The PDK used here is ASAP7 with modified .lib files: the timing, capacitance and power values were changed, while the .lef, .gds and wire RC files are unchanged. All results below are for the modified .lib, and differ from what the original PDK gives.

## src/rtl/vga_color_fade.sv

```systemverilog
// Pixel colour stage: holds on four keyframe colours and fades linearly between them at frame rate.
// Optional macro VGA_FADE_PINGPONG_EN: keyframes bounce 0,1,2,3,2,1,0... instead of wrapping 3 -> 0.
//
// state | meaning
// HOLD  | showing KEY[key_idx]; counting HOLD_FRAMES frames
// FADE  | interpolating KEY[key_idx] -> KEY[next] over 2**FADE_LOG2 frames
module vga_color_fade #(
  parameter logic [23:0] KEY0        = 24'h37C897,
  parameter logic [23:0] KEY1        = 24'hFF8040,
  parameter logic [23:0] KEY2        = 24'h0040FF,
  parameter logic [23:0] KEY3        = 24'h000000,
  parameter int          HOLD_FRAMES = 60,
  parameter int          FADE_LOG2   = 6
) (
  input  logic       clk,
  input  logic       n_rst,
  input  logic       frame_end,
  input  logic       run,
  input  logic [9:0] hPix,
  input  logic [9:0] vPix,
  output logic [7:0] red,
  output logic [7:0] green,
  output logic [7:0] blue,
  output logic [1:0] key_idx,
  output logic       fading
);

  localparam int HW = $clog2(HOLD_FRAMES + 1);
  localparam int KW = FADE_LOG2 + 1;
  localparam int CW = (HW > KW) ? HW : KW;
  localparam int PW = 10 + FADE_LOG2;
  localparam logic [KW-1:0] FADE_DONE = {1'b1, {FADE_LOG2{1'b0}}};

  typedef enum logic {HOLD, FADE} state_t;

  state_t        state;
  logic [CW-1:0] cnt;
  logic [23:0]   cur;
  logic [1:0]    nxt;
  logic [KW-1:0] k;
  logic [23:0]   src;
  logic [23:0]   dst;
  logic [23:0]   mix;
  logic          blank;

  function automatic logic [23:0] key_color(input logic [1:0] i);
    case (i)
      2'd0:    return KEY0;
      2'd1:    return KEY1;
      2'd2:    return KEY2;
      default: return KEY3;
    endcase
  endfunction

  // Floor-shift of a signed product; the result always lands between s and d.
  function automatic logic [7:0] lerp(input logic [7:0] s, input logic [7:0] d,
                                      input logic [KW-1:0] kk);
    logic signed [8:0]    diff;
    logic signed [PW-1:0] prod;
    diff = $signed({1'b0, d}) - $signed({1'b0, s});
    prod = PW'(diff) * PW'($signed({1'b0, kk}));
    return s + 8'(prod >>> FADE_LOG2);
  endfunction

`ifdef VGA_FADE_PINGPONG_EN
  logic dir;
  assign nxt = dir ? key_idx - 2'd1 : key_idx + 2'd1;
`else
  assign nxt = key_idx + 2'd1;
`endif

  assign k     = KW'(cnt + CW'(1));
  assign src   = key_color(key_idx);
  assign dst   = key_color(nxt);
  assign mix   = {lerp(src[23:16], dst[23:16], k),
                  lerp(src[15:8],  dst[15:8],  k),
                  lerp(src[7:0],   dst[7:0],   k)};
  assign blank = (hPix == 10'h3FF) || (vPix == 10'h3FF);

  always_ff @(posedge clk or negedge n_rst) begin
    if (!n_rst) begin
      state   <= HOLD;
      cnt     <= '0;
      cur     <= KEY0;
      key_idx <= 2'd0;
      fading  <= 1'b0;
`ifdef VGA_FADE_PINGPONG_EN
      dir     <= 1'b0;
`endif
    end else if (frame_end && run) begin
      case (state)
        HOLD: begin
          cur <= src;
          if (cnt == CW'(HOLD_FRAMES - 1)) begin
            state  <= FADE;
            cnt    <= '0;
            fading <= 1'b1;
          end else begin
            cnt <= cnt + CW'(1);
          end
        end
        FADE: begin
          if (k == FADE_DONE) begin
            cur     <= dst;
            key_idx <= nxt;
            state   <= HOLD;
            cnt     <= '0;
            fading  <= 1'b0;
`ifdef VGA_FADE_PINGPONG_EN
            if (nxt == 2'd3)      dir <= 1'b1;
            else if (nxt == 2'd0) dir <= 1'b0;
`endif
          end else begin
            cur <= mix;
            cnt <= cnt + CW'(1);
          end
        end
        default: state <= HOLD;
      endcase
    end
  end

  // cur updates on the same edge, so a frame_end pixel still shows the old colour.
  always_ff @(posedge clk or negedge n_rst) begin
    if (!n_rst) begin
      red   <= 8'd0;
      green <= 8'd0;
      blue  <= 8'd0;
    end else if (blank) begin
      red   <= 8'd0;
      green <= 8'd0;
      blue  <= 8'd0;
    end else begin
      red   <= cur[23:16];
      green <= cur[15:8];
      blue  <= cur[7:0];
    end
  end

endmodule

```

## config.mk

```make
export PLATFORM = asap7
export DESIGN_NAME = vga_color_fade
export DESIGN_NICKNAME = d
export VERILOG_FILES = /design/src/rtl/vga_color_fade.sv
export SDC_FILE = /design/constraint.sdc
export NUM_CORES = 1
export LEC_CHECK = 0
export BUFFER_PORTS_ARGS = -buffer_cell BUFx2_ASAP7_75t_R
export CAP_MARGIN = 20
export CORE_ASPECT_RATIO = 1.1
export CORE_MARGIN = 1
export CORE_UTILIZATION = 40
export CORNER = WC
export CTS_BUF_LIST = BUFx8_ASAP7_75t_R
export DETAILED_ROUTE_END_ITERATION = 10
export SETUP_SLACK_MARGIN = 20.0
export SLEW_MARGIN = 20
export SYNTH_ARGS = -nofsm -noshare
export SYNTH_HDL_FRONTEND = slang
export SYNTH_SLANG_ARGS = --single-unit
export WC_NLDM_LIB_FILES = /design/modified/asap7sc7p5t_AO_RVT_SS_nldm_211120.lib /design/modified/asap7sc7p5t_INVBUF_RVT_SS_nldm_220122.lib /design/modified/asap7sc7p5t_OA_RVT_SS_nldm_211120.lib /design/modified/asap7sc7p5t_SIMPLE_RVT_SS_nldm_211120.lib /design/modified/asap7sc7p5t_SEQ_RVT_SS_nldm_220123.lib
```

## constraint.sdc

```tcl
# times in ps, capacitances in fF
create_clock -name clk -period 1725 [get_ports clk]
set_clock_uncertainty 15 [all_clocks]
set_input_delay 86.25 -clock clk [delete_from_list [all_inputs] [get_ports clk]]
set_output_delay 86.25 -clock clk [all_outputs]
set_load 1 [all_outputs]
```

## asap7_excerpts/config.mk

```make
# Excerpt of asap7/config.mk
# The design's config.mk overrides what is set with ?=.
export DONT_USE_CELLS          = *x1p*_ASAP7* *xp*_ASAP7*
export DONT_USE_CELLS          += SDF* ICG*
export IO_PLACER_H             ?= M4
export IO_PLACER_V             ?= M5
export PLACE_DENSITY ?= 0.60
export MIN_ROUTING_LAYER       ?= M2
export MIN_CLK_ROUTING_LAYER   ?= M4
export MAX_ROUTING_LAYER       ?= M7
```

## asap7_excerpts/tech.lef

```lef
# Excerpt of asap7/lef/asap7_tech_1x_201209.lef
LAYER M1
  TYPE ROUTING ;
  DIRECTION VERTICAL ;
  PITCH 0.036 ;
  WIDTH 0.018 ;
END M1
LAYER M2
  TYPE ROUTING ;
  DIRECTION HORIZONTAL ;
  WIDTH 0.018 ;
  PITCH 0.045 0.036 ;
END M2
LAYER M3
  TYPE ROUTING ;
  DIRECTION VERTICAL ;
  PITCH 0.036 ;
  WIDTH 0.018 ;
END M3
LAYER M4
  TYPE ROUTING ;
  DIRECTION HORIZONTAL ;
  PITCH 0.048 ;
  WIDTH 0.024 ;
END M4
LAYER M5
  TYPE ROUTING ;
  DIRECTION VERTICAL ;
  PITCH 0.048 ;
  WIDTH 0.024 ;
END M5
LAYER M6
  TYPE ROUTING ;
  DIRECTION HORIZONTAL ;
  PITCH 0.064 ;
  WIDTH 0.032 ;
END M6
LAYER M7
  TYPE ROUTING ;
  DIRECTION VERTICAL ;
  PITCH 0.064 ;
  WIDTH 0.032 ;
  TYPE ROUTING ;
  DIRECTION VERTICAL ;
END M7
# Excerpt of asap7/lef/asap7sc7p5t_28_R_1x_220121a.lef
SITE asap7sc7p5t
  CLASS CORE ;
  SIZE 0.054 BY 0.270 ;
END asap7sc7p5t
```

## asap7_excerpts/setRC.tcl

```tcl
# Excerpt of asap7/setRC.tcl
# kohm/um and fF/um, for estimates until the routed wires are extracted.
set_layer_rc -layer M2 -resistance 4.62311E-02 -capacitance 1.84542E-01
set_layer_rc -layer M3 -resistance 3.63251E-02 -capacitance 1.53955E-01
set_layer_rc -layer M4 -resistance 2.03083E-02 -capacitance 1.89434E-01
set_layer_rc -layer M5 -resistance 1.93005E-02 -capacitance 1.71593E-01
set_layer_rc -layer M6 -resistance 1.18619E-02 -capacitance 1.76146E-01
set_layer_rc -layer M7 -resistance 1.25311E-02 -capacitance 1.47030E-01
set_wire_rc -signal -resistance 3.23151E-02 -capacitance 1.73323E-01
set_wire_rc -clock -resistance 5.13971E-02 -capacitance 1.44549E-01
```

## asap7_excerpts/modified/cells.lib

```liberty
/* modified .lib: these are not the original PDK's values */
/* An excerpt, not the whole library; the values are the modified ones that the flow read. It holds,
   for a selection of cell families, the type with the most total area after synthesis of run 1. It
   also covers part of the worst setup path after layout of run 1. Some of that path's arcs have
   their delay table, with only the index points near the path's slews and loads. Of an arc's
   conditions, only those that set its delay on the path are kept. The other tables are samples, cut
   to their first index points. All files have the units and conditions of the first. Everything
   else is left out. */
/* /design/modified/asap7sc7p5t_AO_RVT_SS_nldm_211120.lib (modified) */
library (asap7sc7p5t_AO_RVT_SS_nldm_211120) {
  delay_model : table_lookup;
  capacitive_load_unit (1,ff);
  leakage_power_unit : "1pW";
  time_unit : "1ps";
  voltage_unit : "1V";
  input_threshold_pct_fall : 50;
  input_threshold_pct_rise : 50;
  nom_voltage : 0.63;
  output_threshold_pct_fall : 50;
  output_threshold_pct_rise : 50;
  slew_lower_threshold_pct_fall : 10;
  slew_lower_threshold_pct_rise : 10;
  slew_upper_threshold_pct_fall : 90;
  slew_upper_threshold_pct_rise : 90;
  lu_table_template (delay_template_7x7_x1) {
    variable_1 : input_net_transition;
    variable_2 : total_output_net_capacitance;
  }
  cell (AO21x1_ASAP7_75t_R) {
    area : 0.08748;
    leakage_power () {
      value : 1356.23;
    }
    pin (Y) {
      direction : output;
      function : "(A1 * A2) + (B)";
    }
    pin (A1) {
      direction : input;
      capacitance : 0.591682;
      rise_capacitance : 0.591682;
      fall_capacitance : 0.583119;
    }
    pin (A2) {
      direction : input;
      capacitance : 0.60749;
      rise_capacitance : 0.607216;
      fall_capacitance : 0.60749;
    }
    pin (B) {
      direction : input;
      capacitance : 0.608512;
      rise_capacitance : 0.604142;
      fall_capacitance : 0.608512;
    }
  }
  cell (AO221x1_ASAP7_75t_R) {
    area : 0.1458;
    pin (Y) {
      direction : output;
      function : "(A1 * A2) + (B1 * B2) + (C)";
      timing () {
        related_pin : "A1";
        timing_sense : positive_unate;
        timing_type : combinational;
        when : "(A2 * B1 * !B2 * !C)";
        cell_fall (delay_template_7x7_x1) {
          index_1 ("40, 80");
          index_2 ("1.44, 2.88");
          values ( \
            "77.6338, 90.0807", \
            "85.9964, 98.7338" \
          );
        }
      }
    }
    pin (A1) {
      direction : input;
      capacitance : 0.502728;
      rise_capacitance : 0.499467;
      fall_capacitance : 0.502728;
    }
    pin (A2) {
      direction : input;
      capacitance : 0.465368;
      rise_capacitance : 0.464323;
      fall_capacitance : 0.465368;
    }
    pin (B1) {
      direction : input;
      capacitance : 0.556204;
      rise_capacitance : 0.556077;
      fall_capacitance : 0.556204;
    }
    pin (B2) {
      direction : input;
      capacitance : 0.51872;
      rise_capacitance : 0.51872;
      fall_capacitance : 0.514015;
    }
    pin (C) {
      direction : input;
      capacitance : 0.515079;
      rise_capacitance : 0.510261;
      fall_capacitance : 0.515079;
    }
  }
}
/* /design/modified/asap7sc7p5t_INVBUF_RVT_SS_nldm_220122.lib (modified) */
library (asap7sc7p5t_INVBUF_RVT_SS_nldm_211120) {
  lu_table_template (delay_template_7x7_x1) {
    variable_1 : input_net_transition;
    variable_2 : total_output_net_capacitance;
  }
  cell (BUFx2_ASAP7_75t_R) {
    area : 0.0729;
    leakage_power () {
      value : 1810.46;
    }
    pin (Y) {
      direction : output;
      function : "A";
    }
    pin (A) {
      direction : input;
      capacitance : 0.410265;
      rise_capacitance : 0.410265;
      fall_capacitance : 0.410164;
    }
  }
  cell (BUFx3_ASAP7_75t_R) {
    area : 0.08748;
    pin (Y) {
      direction : output;
      function : "A";
      timing () {
        related_pin : "A";
        timing_sense : positive_unate;
        timing_type : combinational;
        cell_rise (delay_template_7x7_x1) {
          index_1 ("20, 40, 80");
          index_2 ("5.76, 11.52");
          values ( \
            "43.2077, 57.7536", \
            "50.9338, 65.4694", \
            "62.4726, 77.1192" \
          );
        }
      }
    }
    pin (A) {
      direction : input;
      capacitance : 0.476043;
      rise_capacitance : 0.476001;
      fall_capacitance : 0.476043;
    }
  }
  cell (INVx1_ASAP7_75t_R) {
    area : 0.04374;
    leakage_power () {
      value : 445.51;
    }
    pin (Y) {
      direction : output;
      function : "!A";
      timing () {
        related_pin : "A";
        timing_sense : negative_unate;
        timing_type : combinational;
        cell_rise (delay_template_7x7_x1) {
          index_1 ("5, 10, 20");
          index_2 ("0.72, 1.44");
          values ( \
            "11.9232, 17.548", \
            "14.0466, 19.7101", \
            "18.252, 24.0346" \
          );
        }
      }
    }
    pin (A) {
      direction : input;
      capacitance : 0.636643;
      rise_capacitance : 0.636643;
      fall_capacitance : 0.635923;
    }
  }
}
/* /design/modified/asap7sc7p5t_OA_RVT_SS_nldm_211120.lib (modified) */
library (asap7sc7p5t_OA_RVT_SS_nldm_211120) {
  lu_table_template (delay_template_7x7_x1) {
    variable_1 : input_net_transition;
    variable_2 : total_output_net_capacitance;
  }
  cell (OA21x2_ASAP7_75t_R) {
    area : 0.10206;
    leakage_power () {
      value : 2770.2;
    }
    pin (Y) {
      direction : output;
      function : "(A1 * B) + (A2 * B)";
    }
    pin (A1) {
      direction : input;
      capacitance : 0.579696;
      rise_capacitance : 0.574414;
      fall_capacitance : 0.579696;
    }
    pin (A2) {
      direction : input;
      capacitance : 0.613504;
      rise_capacitance : 0.613504;
      fall_capacitance : 0.612624;
    }
    pin (B) {
      direction : input;
      capacitance : 0.600717;
      rise_capacitance : 0.600717;
      fall_capacitance : 0.593868;
    }
  }
  cell (OA31x2_ASAP7_75t_R) {
    area : 0.2187;
    pin (Y) {
      direction : output;
      function : "(A1 * B1) + (A2 * B1) + (A3 * B1)";
      timing () {
        related_pin : "B1";
        timing_sense : positive_unate;
        timing_type : combinational;
        when : "(A1 * !A2 * !A3)";
        cell_rise (delay_template_7x7_x1) {
          index_1 ("40, 80");
          index_2 ("2.88, 5.76");
          values ( \
            "46.2785, 55.1745", \
            "54.2506, 63.1811" \
          );
        }
      }
    }
    pin (A1) {
      direction : input;
      capacitance : 0.927899;
      rise_capacitance : 0.916655;
      fall_capacitance : 0.927899;
    }
    pin (A2) {
      direction : input;
      capacitance : 0.932712;
      rise_capacitance : 0.924073;
      fall_capacitance : 0.932712;
    }
    pin (A3) {
      direction : input;
      capacitance : 1.13462;
      rise_capacitance : 1.13462;
      fall_capacitance : 1.13107;
    }
    pin (B1) {
      direction : input;
      capacitance : 0.526759;
      rise_capacitance : 0.526759;
      fall_capacitance : 0.520316;
    }
  }
}
/* /design/modified/asap7sc7p5t_SIMPLE_RVT_SS_nldm_211120.lib (modified) */
library (asap7sc7p5t_SIMPLE_RVT_SS_nldm_211120) {
  lu_table_template (delay_template_7x7_x1) {
    variable_1 : input_net_transition;
    variable_2 : total_output_net_capacitance;
  }
  power_lut_template (power_template_7x7_x1) {
    variable_1 : input_transition_time;
    variable_2 : total_output_net_capacitance;
  }
  cell (AND2x2_ASAP7_75t_R) {
    area : 0.08748;
    leakage_power () {
      value : 2077.78;
    }
    pin (Y) {
      direction : output;
      function : "(A * B)";
      timing () {
        related_pin : "B";
        timing_sense : positive_unate;
        timing_type : combinational;
        cell_fall (delay_template_7x7_x1) {
          index_1 ("10, 20, 40");
          index_2 ("1.44, 2.88");
          values ( \
            "32.8454, 37.9719", \
            "36.7424, 41.8662", \
            "44.5917, 49.6217" \
          );
        }
      }
    }
    pin (A) {
      direction : input;
      capacitance : 0.528045;
      rise_capacitance : 0.528045;
      fall_capacitance : 0.515842;
    }
    pin (B) {
      direction : input;
      capacitance : 0.578658;
      rise_capacitance : 0.578068;
      fall_capacitance : 0.578658;
    }
  }
  cell (FAx1_ASAP7_75t_R) {
    area : 0.20412;
    leakage_power () {
      value : 2529.18;
    }
    pin (CON) {
      direction : output;
      function : "(!A * !B) + (!A * !CI) + (!B * !CI)";
      internal_power () {
        related_pin : "CI";
        when : "(!A * B)";
        rise_power (power_template_7x7_x1) {
          index_1 ("5, 10");
          index_2 ("0.72, 1.44, 2.88");
          values ( \
            "0.168952, 0.169553, 0.170346", \
            "0.167922, 0.168961, 0.169951" \
          );
        }
      }
    }
    pin (SN) {
      direction : output;
      function : "(A * B * !CI) + (A * !B * CI) + (!A * B * CI) + (!A * !B * !CI)";
    }
    pin (A) {
      direction : input;
      capacitance : 1.32832;
      rise_capacitance : 1.32832;
      fall_capacitance : 1.32571;
    }
    pin (B) {
      direction : input;
      capacitance : 1.45342;
      rise_capacitance : 1.45261;
      fall_capacitance : 1.45342;
    }
    pin (CI) {
      direction : input;
      capacitance : 1.10292;
      rise_capacitance : 1.09929;
      fall_capacitance : 1.10292;
    }
  }
  cell (MAJx2_ASAP7_75t_R) {
    area : 0.13122;
    pin (Y) {
      direction : output;
      function : "(A * B) + (A * C) + (B * C)";
      timing () {
        related_pin : "C";
        timing_sense : positive_unate;
        timing_type : combinational;
        when : "(!A * B)";
        cell_fall (delay_template_7x7_x1) {
          index_1 ("5, 10, 20, 40");
          index_2 ("1.44, 2.88");
          values ( \
            "34.7582, 39.3854", \
            "36.2086, 40.8459", \
            "38.7423, 43.3674", \
            "43.2754, 47.8922" \
          );
        }
      }
    }
    pin (A) {
      direction : input;
      capacitance : 0.439145;
      rise_capacitance : 0.438919;
      fall_capacitance : 0.439145;
    }
    pin (B) {
      direction : input;
      capacitance : 0.826522;
      rise_capacitance : 0.819886;
      fall_capacitance : 0.826522;
    }
    pin (C) {
      direction : input;
      capacitance : 0.697271;
      rise_capacitance : 0.697271;
      fall_capacitance : 0.695922;
    }
  }
  cell (NAND2x1_ASAP7_75t_R) {
    area : 0.08748;
    leakage_power () {
      value : 1091.29;
    }
    pin (Y) {
      direction : output;
      function : "(!A) + (!B)";
      timing () {
        related_pin : "A";
        timing_sense : negative_unate;
        timing_type : combinational;
        cell_rise (delay_template_7x7_x1) {
          index_1 ("5, 10");
          index_2 ("0.72, 1.44, 2.88");
          values ( \
            "11.775, 15.5087, 22.8188", \
            "13.0684, 16.8342, 24.1746" \
          );
        }
      }
    }
    pin (A) {
      direction : input;
      capacitance : 0.887903;
      rise_capacitance : 0.887903;
      fall_capacitance : 0.856723;
    }
    pin (B) {
      direction : input;
      capacitance : 0.887466;
      rise_capacitance : 0.887378;
      fall_capacitance : 0.887466;
    }
  }
  cell (NOR2x1_ASAP7_75t_R) {
    area : 0.08748;
    leakage_power () {
      value : 1014.4;
    }
    pin (Y) {
      direction : output;
      function : "(!A * !B)";
      timing () {
        related_pin : "A";
        timing_sense : negative_unate;
        timing_type : combinational;
        cell_rise (delay_template_7x7_x1) {
          index_1 ("5, 10");
          index_2 ("0.72, 1.44, 2.88");
          values ( \
            "19.3831, 25.8468, 38.633", \
            "21.6518, 28.1633, 41.0021" \
          );
        }
      }
    }
    pin (A) {
      direction : input;
      capacitance : 0.949607;
      rise_capacitance : 0.922223;
      fall_capacitance : 0.949607;
    }
    pin (B) {
      direction : input;
      capacitance : 0.965211;
      rise_capacitance : 0.965211;
      fall_capacitance : 0.96347;
    }
  }
  cell (OR3x1_ASAP7_75t_R) {
    area : 0.08748;
    leakage_power () {
      value : 1081.57;
    }
    pin (Y) {
      direction : output;
      function : "(A) + (B) + (C)";
      timing () {
        related_pin : "A";
        timing_sense : positive_unate;
        timing_type : combinational;
        cell_fall (delay_template_7x7_x1) {
          index_1 ("80, 160, 320");
          index_2 ("0.72, 1.44");
          values ( \
            "77.3891, 85.3074", \
            "94.7996, 102.68", \
            "119.463, 127.895" \
          );
        }
      }
    }
    pin (A) {
      direction : input;
      capacitance : 0.587622;
      rise_capacitance : 0.587622;
      fall_capacitance : 0.58683;
    }
    pin (B) {
      direction : input;
      capacitance : 0.546666;
      rise_capacitance : 0.539611;
      fall_capacitance : 0.546666;
    }
    pin (C) {
      direction : input;
      capacitance : 0.547224;
      rise_capacitance : 0.537664;
      fall_capacitance : 0.547224;
    }
  }
  cell (TIEHIx1_ASAP7_75t_R) {
    area : 0.04374;
    leakage_power () {
      value : 1.12852;
    }
    pin (H) {
      direction : output;
      function : "1";
    }
  }
  cell (XNOR2x2_ASAP7_75t_R) {
    area : 0.16038;
    leakage_power () {
      value : 3148.76;
    }
    pin (Y) {
      direction : output;
      function : "(A * B) + (!A * !B)";
      timing () {
        related_pin : "B";
        timing_sense : positive_unate;
        timing_type : combinational;
        when : "A";
        cell_fall (delay_template_7x7_x1) {
          index_1 ("20, 40, 80, 160");
          index_2 ("1.44, 2.88, 5.76, 11.52");
          values ( \
            "52.5301, 59.268, 70.1438, 88.8105", \
            "58.1199, 64.8348, 75.6655, 94.3648", \
            "67.8232, 74.7274, 85.8034, 104.596", \
            "81.7405, 89.0912, 100.722, 120.086" \
          );
        }
      }
      timing () {
        related_pin : "B";
        timing_sense : negative_unate;
        timing_type : combinational;
        when : "!A";
        cell_fall (delay_template_7x7_x1) {
          index_1 ("20, 40, 80");
          index_2 ("2.88, 5.76, 11.52, 23.04");
          values ( \
            "74.4749, 85.4184, 104.173, 138.858", \
            "81.0368, 91.9699, 110.71, 145.4", \
            "90.348, 101.279, 120.035, 154.678" \
          );
        }
      }
      internal_power () {
        related_pin : "B";
        when : "!A";
        rise_power (power_template_7x7_x1) {
          index_1 ("5, 10");
          index_2 ("1.44, 2.88, 5.76");
          values ( \
            "0.641426, 0.650577, 0.659436", \
            "0.635557, 0.644515, 0.653408" \
          );
        }
      }
    }
    pin (A) {
      direction : input;
      capacitance : 0.766862;
      rise_capacitance : 0.76617;
      fall_capacitance : 0.766862;
    }
    pin (B) {
      direction : input;
      capacitance : 0.729972;
      rise_capacitance : 0.729972;
      fall_capacitance : 0.657601;
    }
  }
}
/* /design/modified/asap7sc7p5t_SEQ_RVT_SS_nldm_220123.lib (modified) */
library (asap7sc7p5t_SEQ_RVT_SS_nldm_220123) {
  lu_table_template (delay_template_7x7) {
    variable_1 : input_net_transition;
    variable_2 : total_output_net_capacitance;
  }
  power_lut_template (passive_power_template_7x1) {
    variable_1 : input_transition_time;
  }
  cell (DFFASRHQNx1_ASAP7_75t_R) {
    area : 0.37908;
    leakage_power () {
      value : 3603.95;
    }
    pin (QN) {
      direction : output;
      function : "IQN";
      timing () {
        related_pin : "CLK";
        timing_sense : non_unate;
        timing_type : rising_edge;
        cell_rise (delay_template_7x7) {
          index_1 ("20, 40");
          index_2 ("1.44, 2.88");
          values ( \
            "67.7348, 77.9798", \
            "72.9954, 83.2382" \
          );
        }
      }
    }
    pin (CLK) {
      direction : input;
      capacitance : 0.525118;
      rise_capacitance : 0.525118;
      fall_capacitance : 0.524409;
      internal_power () {
        when : "(!D * !RESETN * !SETN * !QN)";
        rise_power (passive_power_template_7x1) {
          index_1 ("5, 10, 20");
          values ( \
            "0.297175, 0.294974, 0.291488" \
          );
        }
      }
    }
    pin (D) {
      direction : input;
      capacitance : 0.638651;
      rise_capacitance : 0.638651;
      fall_capacitance : 0.631249;
    }
    pin (RESETN) {
      direction : input;
      capacitance : 0.85187;
      rise_capacitance : 0.85187;
      fall_capacitance : 0.84829;
    }
    pin (SETN) {
      direction : input;
      capacitance : 1.24196;
      rise_capacitance : 1.24196;
      fall_capacitance : 1.24134;
    }
    ff (IQN,IQNN) {
      clear : "!SETN";
      clocked_on : "CLK";
      next_state : "!D";
      preset : "!RESETN";
    }
  }
}
```

(results with the modified .lib)
The excerpt's cells in the synthesized netlist of run 1
Instances and area: DFFASRHQNx1 (number 59, area of all instances 22.366 um2); XNOR2x2 (number 93, area of all instances 14.915 um2); FAx1 (number 56, area of all instances 11.431 um2); AO21x1 (number 71, area of all instances 6.211 um2); AND2x2 (number 61, area of all instances 5.336 um2); BUFx2 (number 71, area of all instances 5.176 um2); INVx1 (number 115, area of all instances 5.030 um2); NAND2x1 (number 52, area of all instances 4.549 um2); OA21x2 (number 43, area of all instances 4.389 um2); NOR2x1 (number 50, area of all instances 4.374 um2); OR3x1 (number 38, area of all instances 3.324 um2); MAJx2 (number 24, area of all instances 3.149 um2); OA31x2 (number 7, area of all instances 1.531 um2); AO221x1 (number 9, area of all instances 1.312 um2); TIEHIx1 (number 1, area of all instances 0.044 um2); types not in the excerpt (32) (number 248, area of all instances 30.210 um2); total (number 998, area of all instances 123.347 um2).

Worst setup path after layout of run 1, arc by arc
With extracted wires. A load is pins plus wire; the timer also models wire resistance, so a delay can differ from the table's value at that load.

Path type: register to register. Launch clock arrival: 87.4 ps.

Arc by arc: DFFASRHQNx1 (arc CLK->QN, transitions rise->rise, wire delay to the input 0.0 ps, slew at the input 29.0 ps, output load 2.15 fF, cell delay 75.1 ps, output arrival 162.5 ps); BUFx3 (arc A->Y, transitions rise->rise, wire delay to the input 0.1 ps, slew at the input 39.9 ps, output load 8.65 fF, cell delay 57.4 ps, output arrival 220.1 ps); OA31x2 (arc B1->Y, transitions rise->rise, wire delay to the input 1.8 ps, slew at the input 56.8 ps, output load 5.11 fF, cell delay 56.2 ps, output arrival 278.1 ps); XNOR2x2 (arc B->Y, transitions rise->fall, wire delay to the input 0.7 ps, slew at the input 40.5 ps, output load 7.66 fF, cell delay 97.6 ps, output arrival 376.4 ps); AO21x2 (arc A2->Y, transitions fall->fall, wire delay to the input 0.3 ps, slew at the input 62.6 ps, output load 1.29 fF, cell delay 70.7 ps, output arrival 447.5 ps); AND2x2 (arc B->Y, transitions fall->fall, wire delay to the input 0.1 ps, slew at the input 24.7 ps, output load 1.19 fF, cell delay 37.7 ps, output arrival 485.3 ps); FAx1 (arc CI->SN, transitions fall->fall, wire delay to the input 0.1 ps, slew at the input 17.2 ps, output load 1.83 fF, cell delay 79.2 ps, output arrival 564.6 ps); XOR2x2 (arc A->Y, transitions fall->fall, wire delay to the input 0.2 ps, slew at the input 80.1 ps, output load 1.52 fF, cell delay 75.2 ps, output arrival 640.0 ps); FAx1 (arc B->CON, transitions fall->rise, wire delay to the input 0.1 ps, slew at the input 24.8 ps, output load 3.45 fF, cell delay 61.5 ps, output arrival 701.6 ps); FAx1 (arc CON->SN, transitions rise->fall, wire delay to the input 0.0 ps, slew at the input 108.3 ps, output load 2.61 fF, cell delay 48.9 ps, output arrival 750.4 ps); OR3x1 (arc A->Y, transitions fall->fall, wire delay to the input 0.3 ps, slew at the input 108.7 ps, output load 1.29 fF, cell delay 89.8 ps, output arrival 840.5 ps); OA211x2 (arc A2->Y, transitions fall->fall, wire delay to the input 0.1 ps, slew at the input 35.7 ps, output load 0.82 fF, cell delay 45.1 ps, output arrival 885.7 ps); (+3 left out); MAJx2 (arc C->Y, transitions fall->fall, wire delay to the input 0.0 ps, slew at the input 32.8 ps, output load 0.81 fF, cell delay 39.6 ps, output arrival 1099.5 ps); MAJx2 (arc C->Y, transitions fall->fall, wire delay to the input 0.1 ps, slew at the input 17.9 ps, output load 2.72 fF, cell delay 42.2 ps, output arrival 1141.8 ps); MAJx2 (arc C->Y, transitions fall->fall, wire delay to the input 0.2 ps, slew at the input 23.8 ps, output load 0.74 fF, cell delay 37.3 ps, output arrival 1179.4 ps); MAJx2 (arc C->Y, transitions fall->fall, wire delay to the input 0.1 ps, slew at the input 15.7 ps, output load 2.50 fF, cell delay 41.0 ps, output arrival 1220.4 ps); XNOR2x2 (arc B->Y, transitions fall->fall, wire delay to the input 0.3 ps, slew at the input 21.8 ps, output load 3.77 fF, cell delay 63.0 ps, output arrival 1283.7 ps); AND3x1 (arc C->Y, transitions fall->fall, wire delay to the input 0.2 ps, slew at the input 37.9 ps, output load 0.70 fF, cell delay 36.3 ps, output arrival 1320.2 ps); AO21x1 (arc B->Y, transitions fall->fall, wire delay to the input 0.0 ps, slew at the input 15.8 ps, output load 1.39 fF, cell delay 52.7 ps, output arrival 1372.8 ps); AO21x1 (arc B->Y, transitions fall->fall, wire delay to the input 0.1 ps, slew at the input 30.4 ps, output load 3.31 fF, cell delay 71.8 ps, output arrival 1444.7 ps); AO221x1 (arc A1->Y, transitions fall->fall, wire delay to the input 0.2 ps, slew at the input 58.3 ps, output load 2.09 fF, cell delay 87.0 ps, output arrival 1532.0 ps); AOI21x1 (arc A2->Y, transitions fall->rise, wire delay to the input 0.1 ps, slew at the input 46.4 ps, output load 2.16 fF, cell delay 47.1 ps, output arrival 1579.2 ps); OR4x1 (arc C->Y, transitions rise->rise, wire delay to the input 0.1 ps, slew at the input 62.9 ps, output load 0.81 fF, cell delay 50.4 ps, output arrival 1629.8 ps); AND4x2 (arc B->Y, transitions rise->rise, wire delay to the input 0.1 ps, slew at the input 28.8 ps, output load 0.80 fF, cell delay 57.0 ps, output arrival 1686.8 ps).

Data arrival time: 1686.9 ps. Required time: 1774.6 ps. Slack: 87.7 ps.

(results with the modified .lib)
==> results of run 1 <==
==> state kept, by name, summed over array words and instances, names as in the netlist <==
name and flops:
fading 1, green 8, red 8, key_idx 2
state 1, blue 8, cnt 7, cur 24
==> repair_timing <==
action / 4_1_cts / 5_1_grt
hold buffers: 0 / 0
gates resized for setup: 0 / 1
setup endpoints to repair: 0 / 1
setup buffers: 0 / 3
==> layer usage <==
layer | part of all wire, % | track usage, % | wire, microns | vias to the layer above
M1 | - | - | - | 3358
M7 | 0 | 0 | 0 | -
M6 | 0 | 0 | 0 | 0
M4 | 8.9 | 1.76 | 256 | 26
M3 | 53 | 19.8 | 1510 | 482
M2 | 37 | 21.2 | 1070 | 5250
M5 | 1.2 | 1.36 | 35 | 0
==> kinds of logic after synthesis <==
logic type,share of synthesized area (%)
flip-flops,18.1
other,0.0355
XOR/XNOR,15.3
adder cells (fa/ha/maj),11.8
buffers and inverters,9.01
AND/OR/NAND/NOR,22.5
AO/OA/AOI/OAI,23.2
==> cells in the mapped netlist, types with 2 or more instances <==
master	instances	area, sq um
OA211x2	17	1.98
AND4x1	13	1.33
OA31x2	7	1.53
AOI22x1	3	0.437
AOI221x1	2	0.408
OA222x2	2	0.350
MAJx2	24	3.15
AO21x1	71	6.21
AO32x1	14	1.63
OA21x2	43	4.39
AO22x1	4	0.525
FAx1	56	11.4
XNOR2x2	93	14.9
NOR2x1	50	4.37
NAND2x1	52	4.55
AOI21x1	12	1.40
AO31x2	3	0.700
AND3x1	47	4.11
OAI22x1	7	1.02
AO221x1	9	1.31
OAI21x1	24	2.80
AOI211x1	8	1.40
DFFASRHQNx1	59	22.4
OA22x2	6	0.875
INVx1	115	5.03
BUFx2	71	5.18
OR2x2	24	2.10
XOR2x2	25	4.01
BUFx6f	4	0.583
OR4x1	10	1.02
NOR3x1	2	0.321
OR5x1	3	0.350
AO211x2	3	0.700
AND5x1	2	0.233
AND2x2	61	5.34
OR3x1	38	3.32
NAND3x1	3	0.481
AO21x2	2	0.204
==> worst max-delay path: stages (launching register included) <==
cell and delay [ps]:
DFFASRHQNx1 75, BUFx3 57, OA31x2 56, XNOR2x2 98, AO21x2 71, AND2x2 38, FAx1 79, XOR2x2 75
FAx1 110, OR3x1 90, OA211x2 45, OR4x1 97, FAx1 46, INVx1 31, MAJx2 40, MAJx2 42
MAJx2 37, MAJx2 41, XNOR2x2 63, AND3x1 36, AO21x1 53, AO21x1 72, AO221x1 87, AOI21x1 47
OR4x1 50, AND4x2 57
==> cell type report <==
class                   count  area, sq um  area share [%]
repair buffers             97         7.90            5.91
inverters                 116         5.12            3.82
well taps                 134         3.91            2.92
flip-flops and latches     59         22.4            16.7
clock inverters             7        0.510           0.381
multi-input cells         746         89.9            67.1
clock buffers               9         1.57            1.18
tie cells                  59         2.58            1.93
==> worst max path at each step <==
stage	from	end	slack [ps]	cells past startpoint
2_1_floorplan	cnt[2]$_DFFE_PN0P_	cur[7]$_DFFE_PN1P_	24	29
5_1_grt	cnt[2]$_DFFE_PN0P_	cur[7]$_DFFE_PN1P_	25	25
4_1_cts	cnt[2]$_DFFE_PN0P_	cur[7]$_DFFE_PN1P_	53	25
3_5_place_dp	cnt[2]$_DFFE_PN0P_	cur[7]$_DFFE_PN1P_	54	25
3_3_place_gp	cnt[2]$_DFFE_PN0P_	cur[7]$_DFFE_PN1P_	70	25
6_report	cnt[3]$_DFFE_PN0P_	cur[7]$_DFFE_PN1P_	88	25
==> metrics by stage <==
step	util (%)	cell area, sq um
after floorplan	-	126
after global placement	43.5	131
after detailed placement	43.5	131
after CTS	44.2	134
after global routing	44.3	134
final	44.3	134
==> results_dict.tcl, run 1 <==
set metrics [dict create \
    crit_fanout 11 \
    rows 67 \
    layout_common_cells "INVx1, XNOR2x2, AO21x1" \
    dr.first_iter.drc_count 329 \
    timing.hold.ws_ps 30.2 \
    arrival_ps 1687 \
    finalSetupViolations 0 \
    io_buffers 50 \
    fillers 1547 \
    die_y_microns 20.4 \
    instances_no_fill 1227 \
    r2r_start "cnt[3]$_DFFE_PN0P_" \
    via_per_inst 7.43 \
    place_inst 1208 \
    fin_crit_ps 1637 \
    relSlewSlack_pct 27.9 \
    area_growth_pct 8.49 \
    drc 0 \
    cap_violations 0 \
    path_class "reg -> reg" \
    tns_ps 0 \
    hold_viol 0 \
    synth.distinct_cells 47 \
    core-area_sq_um 302 \
    drv_slew 0 \
    fmax_mhz 611 \
    start_util_pct 40.9 \
    final_common_cell "INVx1" \
    dr.pass1.iters 5 \
    worstMarginPinSlew_ps 231 \
    timing.final.crit_share_pct 94.9 \
    drive_above_1_share_pct 39.5 \
    syn_inst 998 \
    place.gp.congestion 0.609 \
    fin_ws_ps 87.7 \
    root_buffer "BUFx8" \
    r2r_setup_slack_ps 88 \
    end_kind "register" \
    grt_remaining_overflow 0 \
    yosys_register_bits 59 \
    die_area_sq_um 383 \
    cts_tree "built" \
    hpwl_mm 2.23 \
    hold_class "in -> async" \
    insertion_delay_ps 88 \
    startpoint_type "register" \
    vias 9116 \
    grt_util_all_layers_pct 9.17 \
    grt_pass1_vias 8113 \
    rsz0062_at_grt "false" \
    yosysSeqAreaShare_pct 18.1 \
    wl_per_cell_microns 2.34 \
    r2r-end "cur[7]$_DFFE_PN1P_" \
    netlist_area_sq_um 123 \
    grt_first_pass_wirelength_mm 4.43 \
    cts_buffer_depth 2 \
    io_pins 51 \
    nNetsFinal 1168 \
    grt_max_degree 40 \
    drtAntennaViolNets 0 \
    dieWidth_microns 18.7 \
    reg2reg_depth 25 \
    required_ps 1775 \
    status "completed" \
    drt_wl_total_mm 2.87 \
    avgSynthCellArea_sq_um 0.124 \
    synthFlopType "DFFASRHQNx1" \
    yosysWarningCount 1 \
    cts.sinks 59 \
    dpl_worst_slack_ps 54.4 \
    cts_buffers 9 \
    synthArstFlopShare_pct 100 \
    num_antenna_cells 0 \
    cts.clk_slew.worst_paths_ps 29 \
    cts_max_level 3 \
]
Power of run 1 is not shown: default switching activity piles up to over one toggle a cycle in this logic, so the estimate is an artifact.
==> run 2: changes to the inputs <==
--- a/config.mk
+++ b/config.mk
@@ -5,6 +5,7 @@
 export SDC_FILE = /design/constraint.sdc
 export NUM_CORES = 1
 export LEC_CHECK = 0
+export ABC_AREA = 1
 export BUFFER_PORTS_ARGS = -buffer_cell BUFx2_ASAP7_75t_R
 export CAP_MARGIN = 20
 export CORE_ASPECT_RATIO = 1.1
(results with the modified .lib)
==> run 2 against run 1 <==
Die area shrank 2.1%. Utilization shrank 0.74 points. Critical path depth grew 13. Count of clock-buffer cells in the layout is the same. Register-to-register slack gained 130 ps. Synthesized area shrank 2.3%. Via count shrank 11%. Final cell count grew 5.7%. First-iteration DRC count shrank 60%. Worst setup slack gained 130 ps. Non-clock buffer count shrank 37. Sequential cell count is the same. Highest routed layer unchanged.
==> results_dict.tcl, run 2 <==
set metrics [dict create \
    slowest_delay_ps 141 \
    cts_tree "built" \
    startpoint_type "register" \
    regArea_sq_um 22.4 \
    yosysSeqAreaShare_pct 18.6 \
    yosys.area.top_type "DFFASRHQNx1" \
    cts_resized 0 \
    grt_pass1_vias 7590 \
    drtAntennaViolNets 0 \
    end_kind "register" \
    timing.hold.ws_ps 37.4 \
    insertion_delay_ps 86 \
    vias 8126 \
    nNetsFinal 1238 \
    root_buffer "BUFx8" \
    fillers 1667 \
    path_class "reg -> reg" \
    die_area_sq_um 375 \
    fin_crit_ps 1506 \
    hold_viol 0 \
    wl_m4_microns 145 \
    drv_slew 0 \
    cts_hold_buf 0 \
    cts_max_level 3 \
    layout_common_cells "INVx1, NAND2x1, XOR2x2" \
    synth_top_area_share_pct 18.6 \
    start_util_pct 40.3 \
    grt_util_all_layers_pct 7.96 \
    place.gp.congestion 0.589 \
    relSlewSlack_pct 22.5 \
    synth.distinct_cells 42 \
    area_growth_pct 8.13 \
    synth_area_leaders "DFFASRHQNx1, NAND2x1, FAx1" \
    place_area_sq_um 128 \
    fmax_mhz 664 \
    crit_fanout 12 \
    dr.pass1.iters 4 \
    grt_first_pass_wirelength_mm 3.84 \
    cts.clk_slew.worst_paths_ps 30 \
    rsz0062_at_grt "false" \
    rows 67 \
    yosys.cell_count.top_type "INVx1" \
    status "completed" \
    final_area_sq_um 130 \
    avgSynthCellArea_sq_um 0.114 \
    yosys-top-cells-count "INVx1, NAND2x1, XOR2x2" \
    largest_reg_flops 24 \
    finalSetupViolations 0 \
    wl_per_cell_microns 1.84 \
    yosys_register_bits 59 \
    synthArstFlopShare_pct 100 \
    crit_slowest_cell "DFFASRHQNx1" \
    cts_buffers 9 \
    syn_inst 1053 \
    r2r_start "cnt[1]$_DFFE_PN0P_" \
    critPathMostFrequentCell "NAND2x1" \
    dieWidth_microns 18.6 \
    required_ps 1774 \
    regMostFlops "cur" \
    m3WireLength_mm 1.28 \
    drive_above_1_share_pct 24.7 \
    num_antenna_cells 0 \
    cts_setup_buffers 0 \
    yosysWarningCount 1 \
    grt_remaining_overflow 0 \
    arrival_ps 1555 \
    core-area_sq_um 299 \
    top_layer_used "M5" \
    cap_violations 0 \
    io_buffers 50 \
    hpwl_mm 2.00 \
    m2_length_microns 916 \
    io_pins 51 \
    multiInputGateArea_sq_um 81.4 \
    worstMarginPinSlew_ps 248 \
    drt_wl_total_mm 2.39 \
    hold_class "in -> async" \
    grt_max_degree 40 \
    synthFlopType "DFFASRHQNx1" \
    worstSetupStartpoint "cnt[1]$_DFFE_PN0P_" \
    tns_ps 0 \
    netlist_area_sq_um 121 \
    via_per_inst 6.27 \
    dr.first_iter.drc_count 133 \
    cts.sinks 59 \
    cts_buffer_depth 2 \
    timing.final.crit_share_pct 87.3 \
    drc 0 \
    die_y_microns 20.2 \
    final_common_cell "INVx1" \
]
-- run 2: area by class of cell --
type | count | area share [%]
clock buffer | 9 | 1.21
inverter | 288 | 10.2
clock inverter | 7 | 0.515
tie | 59 | 1.98
sequential | 59 | 17.2
timing repair buffer | 60 | 3.49
multi-input combinational | 681 | 62.4
tap | 134 | 3.00
-- run 2: stage by stage --
stage	worst slack, ps	util, %	std cells
finish	219	43.6	1297
CTS	222	43.6	1297
detailed placement	225	42.8	1281
global route	149	43.6	1297
floorplan	375	-	1111
global placement	251	42.8	1281
-- run 2: kinds of logic (layout without fill, tap and decap cells) --
group                      after synthesis  after routing  share of synthesized area [%]
AOI/OAI and AO/OA                      148            148                           13.2
adders and majority gates               63             63                           10.2
buffers and inverters                  312            364                           13.9
and+or+nand+nor                        383            383                           32.4
other                                    1             59                         0.0363
DFF                                     59             59                           18.6
xor gates and xnor gates                87             87                           11.7
-- run 2: per-layer routing --
layer | vias to the layer above | track usage, %
M6 | 0 | 0
M1 | 3154 | -
M2 | 4596 | 18.4
M3 | 338 | 17.6
M4 | 38 | 0.795
M7 | - | 0
M5 | 0 | 1.58
-- run 2: final timing paths --
| kind | endpoint | slack (ps) | depth (start not counted) |
|---|---|---|---|
| setup reg to reg | cur[7]$_DFFE_PN1P_ | 219 | 38 |
| hold reg to reg | cur[1]$_DFFE_PN1P_ | 48 | 1 |
| min in group clk | cur[1]$_DFFE_PN1P_ | 48 | 1 |
| max in group asynchronous | green[5]$_DFF_PN0_ | 1478 | 2 |
| setup / recovery | cur[7]$_DFFE_PN1P_ | 219 | 38 |
| hold / removal | blue[1]$_DFF_PN0_ | 37 | 1 |
-- run 2: worst max-delay path, delay by kind of cell (launching register included) --
kind	cells	cell delay, ps
xor+xnor	2	112
simple gates	19	486
buf+inv	10	373
flops	1	141
fa+ha+maj	3	161
compound gates	4	185
Power of run 2 is left out for the same reason.
==> run 3: changes to the inputs <==
--- a/config.mk
+++ b/config.mk
@@ -5,7 +5,6 @@
 export SDC_FILE = /design/constraint.sdc
 export NUM_CORES = 1
 export LEC_CHECK = 0
-export ABC_AREA = 1
 export BUFFER_PORTS_ARGS = -buffer_cell BUFx2_ASAP7_75t_R
 export CAP_MARGIN = 20
 export CORE_ASPECT_RATIO = 1.1
@@ -14,6 +13,7 @@
 export CORNER = WC
 export CTS_BUF_LIST = BUFx8_ASAP7_75t_R
 export DETAILED_ROUTE_END_ITERATION = 10
+export PLACE_DENSITY = 0.58
 export SETUP_SLACK_MARGIN = 20.0
 export SLEW_MARGIN = 20
 export SYNTH_ARGS = -nofsm -noshare
(results with the modified .lib)
==> run 3 against run 2 <==
Sequential share of layout area down 0.45 points. Cell area increased by 2.7%. Global-route usage up 1.2 points. Worst hold slack got worse by 9.6 ps. Critical path depth shrank 14. Worst setup slack got worse by 150 ps. Fmax decreased by 8.9%. Critical path type unchanged. Critical endpoint unchanged. Largest cell class unchanged. Highest routed layer unchanged.
==> results_dict.tcl, run 3 (synthesis results as in run 1) <==
set metrics [dict create \
    status "completed" \
    regMostFlops "cur" \
    r2r-end "cur[7]$_DFFE_PN1P_" \
    cts.sinks 59 \
    grtUsagem3_pct 19.0 \
    largest_reg_flops 24 \
    startpoint_type "register" \
    dieWidth_microns 18.7 \
    insertion_delay_ps 88 \
    cts.clk_slew.worst_paths_ps 29 \
    cts_buffers 9 \
    die_y_microns 20.4 \
    start_util_pct 40.9 \
    io_pins 51 \
    vias 9117 \
    grt_first_pass_wirelength_mm 4.43 \
    final_common_cell "INVx1" \
    fmax_mhz 605 \
    grt_pass1_vias 8045 \
    cts_hold_buf 0 \
    drive_above_1_share_pct 39.5 \
    hold_class "in -> async" \
    rsz0062_at_grt "false" \
    cts_buffer_depth 2 \
    dr.pass1.iters 6 \
    timing.final.crit_share_pct 95.9 \
    reg2reg_depth 24 \
    hold_viol 0 \
    cap_violations 0 \
    nNetsFinal 1166 \
    place.gp.congestion 0.605 \
    r2r_start "cnt[0]$_DFFE_PN0P_" \
    drt_wl_total_mm 2.86 \
    drv_slew 0 \
    r2r_setup_slack_ps 71 \
    die_area_sq_um 383 \
    dr.first_iter.drc_count 207 \
    via_per_inst 7.44 \
    io_buffers 50 \
    core-area_sq_um 302 \
    finalSetupViolations 0 \
    wl_m4_microns 250 \
    grt_util_all_layers_pct 9.19 \
    cts_tree "built" \
    m2_length_mm 1.10 \
    drc 0 \
    grt_max_degree 40 \
    layout_common_cells "INVx1, XNOR2x2, AO21x1" \
    area_growth_pct 8.50 \
    fin_crit_ps 1654 \
    crit_fanout 11 \
    cts_max_level 3 \
    rows 67 \
    root_buffer "BUFx8" \
    path_class "reg -> reg" \
    relSlewSlack_pct 28.2 \
    grt_remaining_overflow 0 \
    tns_ps 0 \
    use_m4_pct 1.59 \
    grtUsagem2_pct 22.0 \
    arrival_ps 1704 \
    wl_per_cell_microns 2.33 \
    required_ps 1774 \
    num_antenna_cells 0 \
    hpwl_mm 2.22 \
    m3WireLength_mm 1.45 \
    drtAntennaViolNets 0 \
    end_kind "register" \
    worstMarginPinSlew_ps 230 \
    busiest_layer "M2" \
]
[run 3: worst max-delay path by stage]
| stage | start | depth (start not counted) | slack [ps] | endpoint |
|---|---|---|---|---|
| floorplan | cnt[2]$_DFFE_PN0P_ | 29 | 24 | cur[7]$_DFFE_PN1P_ |
| global placement | cnt[0]$_DFFE_PN0P_ | 25 | 78 | cur[7]$_DFFE_PN1P_ |
| detailed placement | cnt[0]$_DFFE_PN0P_ | 25 | 56 | cur[7]$_DFFE_PN1P_ |
| CTS | cnt[0]$_DFFE_PN0P_ | 25 | 50 | cur[7]$_DFFE_PN1P_ |
| global route | cnt[0]$_DFFE_PN0P_ | 24 | 32 | cur[7]$_DFFE_PN1P_ |
| finish | cnt[0]$_DFFE_PN0P_ | 24 | 71 | cur[7]$_DFFE_PN1P_ |
[run 3: routing by layer]
metal | share of wire (%) | vias up
M7 | 0 | -
M6 | 0 | 0
M5 | 2.1 | 0
M4 | 8.8 | 46
M3 | 51 | 471
M2 | 38 | 5248
M1 | - | 3352
[run 3: stage by stage]
step | std cells | cell area, sq um | utilization, % | hold slack, ps | worst slack, ps
global route | 1225 | 134 | 44.3 | 29.0 | 32.4
floorplan | 1056 | 126 | - | 38.7 | 24.0
detailed placement | 1206 | 131 | 43.5 | 51.4 | 56.0
global placement | 1204 | 131 | 43.5 | 50.8 | 78.1
finish | 1225 | 134 | 44.3 | 27.8 | 70.8
CTS | 1222 | 134 | 44.2 | 30.5 | 49.6
[run 3: layout make-up]
class / instances / area [sq um]
Tie cell: 59 / 2.58
Clock buffer: 9 / 1.57
Timing Repair Buffer: 95 / 7.87
Multi-Input combinational cell: 746 / 89.9
Sequential cell: 59 / 22.4
Fill cell: 1582 / 168
Inverter: 116 / 5.12
Clock inverter: 7 / 0.496
Tap cell: 134 / 3.91
[run 3: what timing repair did]
| action | 4_1_cts | 5_1_grt |
|---|---|---|
| gates resized for setup | 0 | 1 |
| setup endpoints to repair | 0 | 1 |
| setup buffers | 0 | 3 |
[run 3: critical path, cell delays in order, from the launching register on]
cell	delay, ps
DFFASRHQNx1	121
OA31x2	74
XNOR2x2	99
AO21x2	72
AND2x2	38
FAx1	81
XOR2x2	82
FAx1	107
OR3x1	92
OA211x2	45
OR4x1	97
FAx1	47
INVx1	32
MAJx2	40
MAJx2	41
MAJx2	37
MAJx2	41
XNOR2x2	62
AND3x1	36
AO21x1	52
AO21x1	72
AO221x1	88
AOI21x1	49
OR4x1	51
AND4x2	56
Power of run 3 is left out for the same reason.
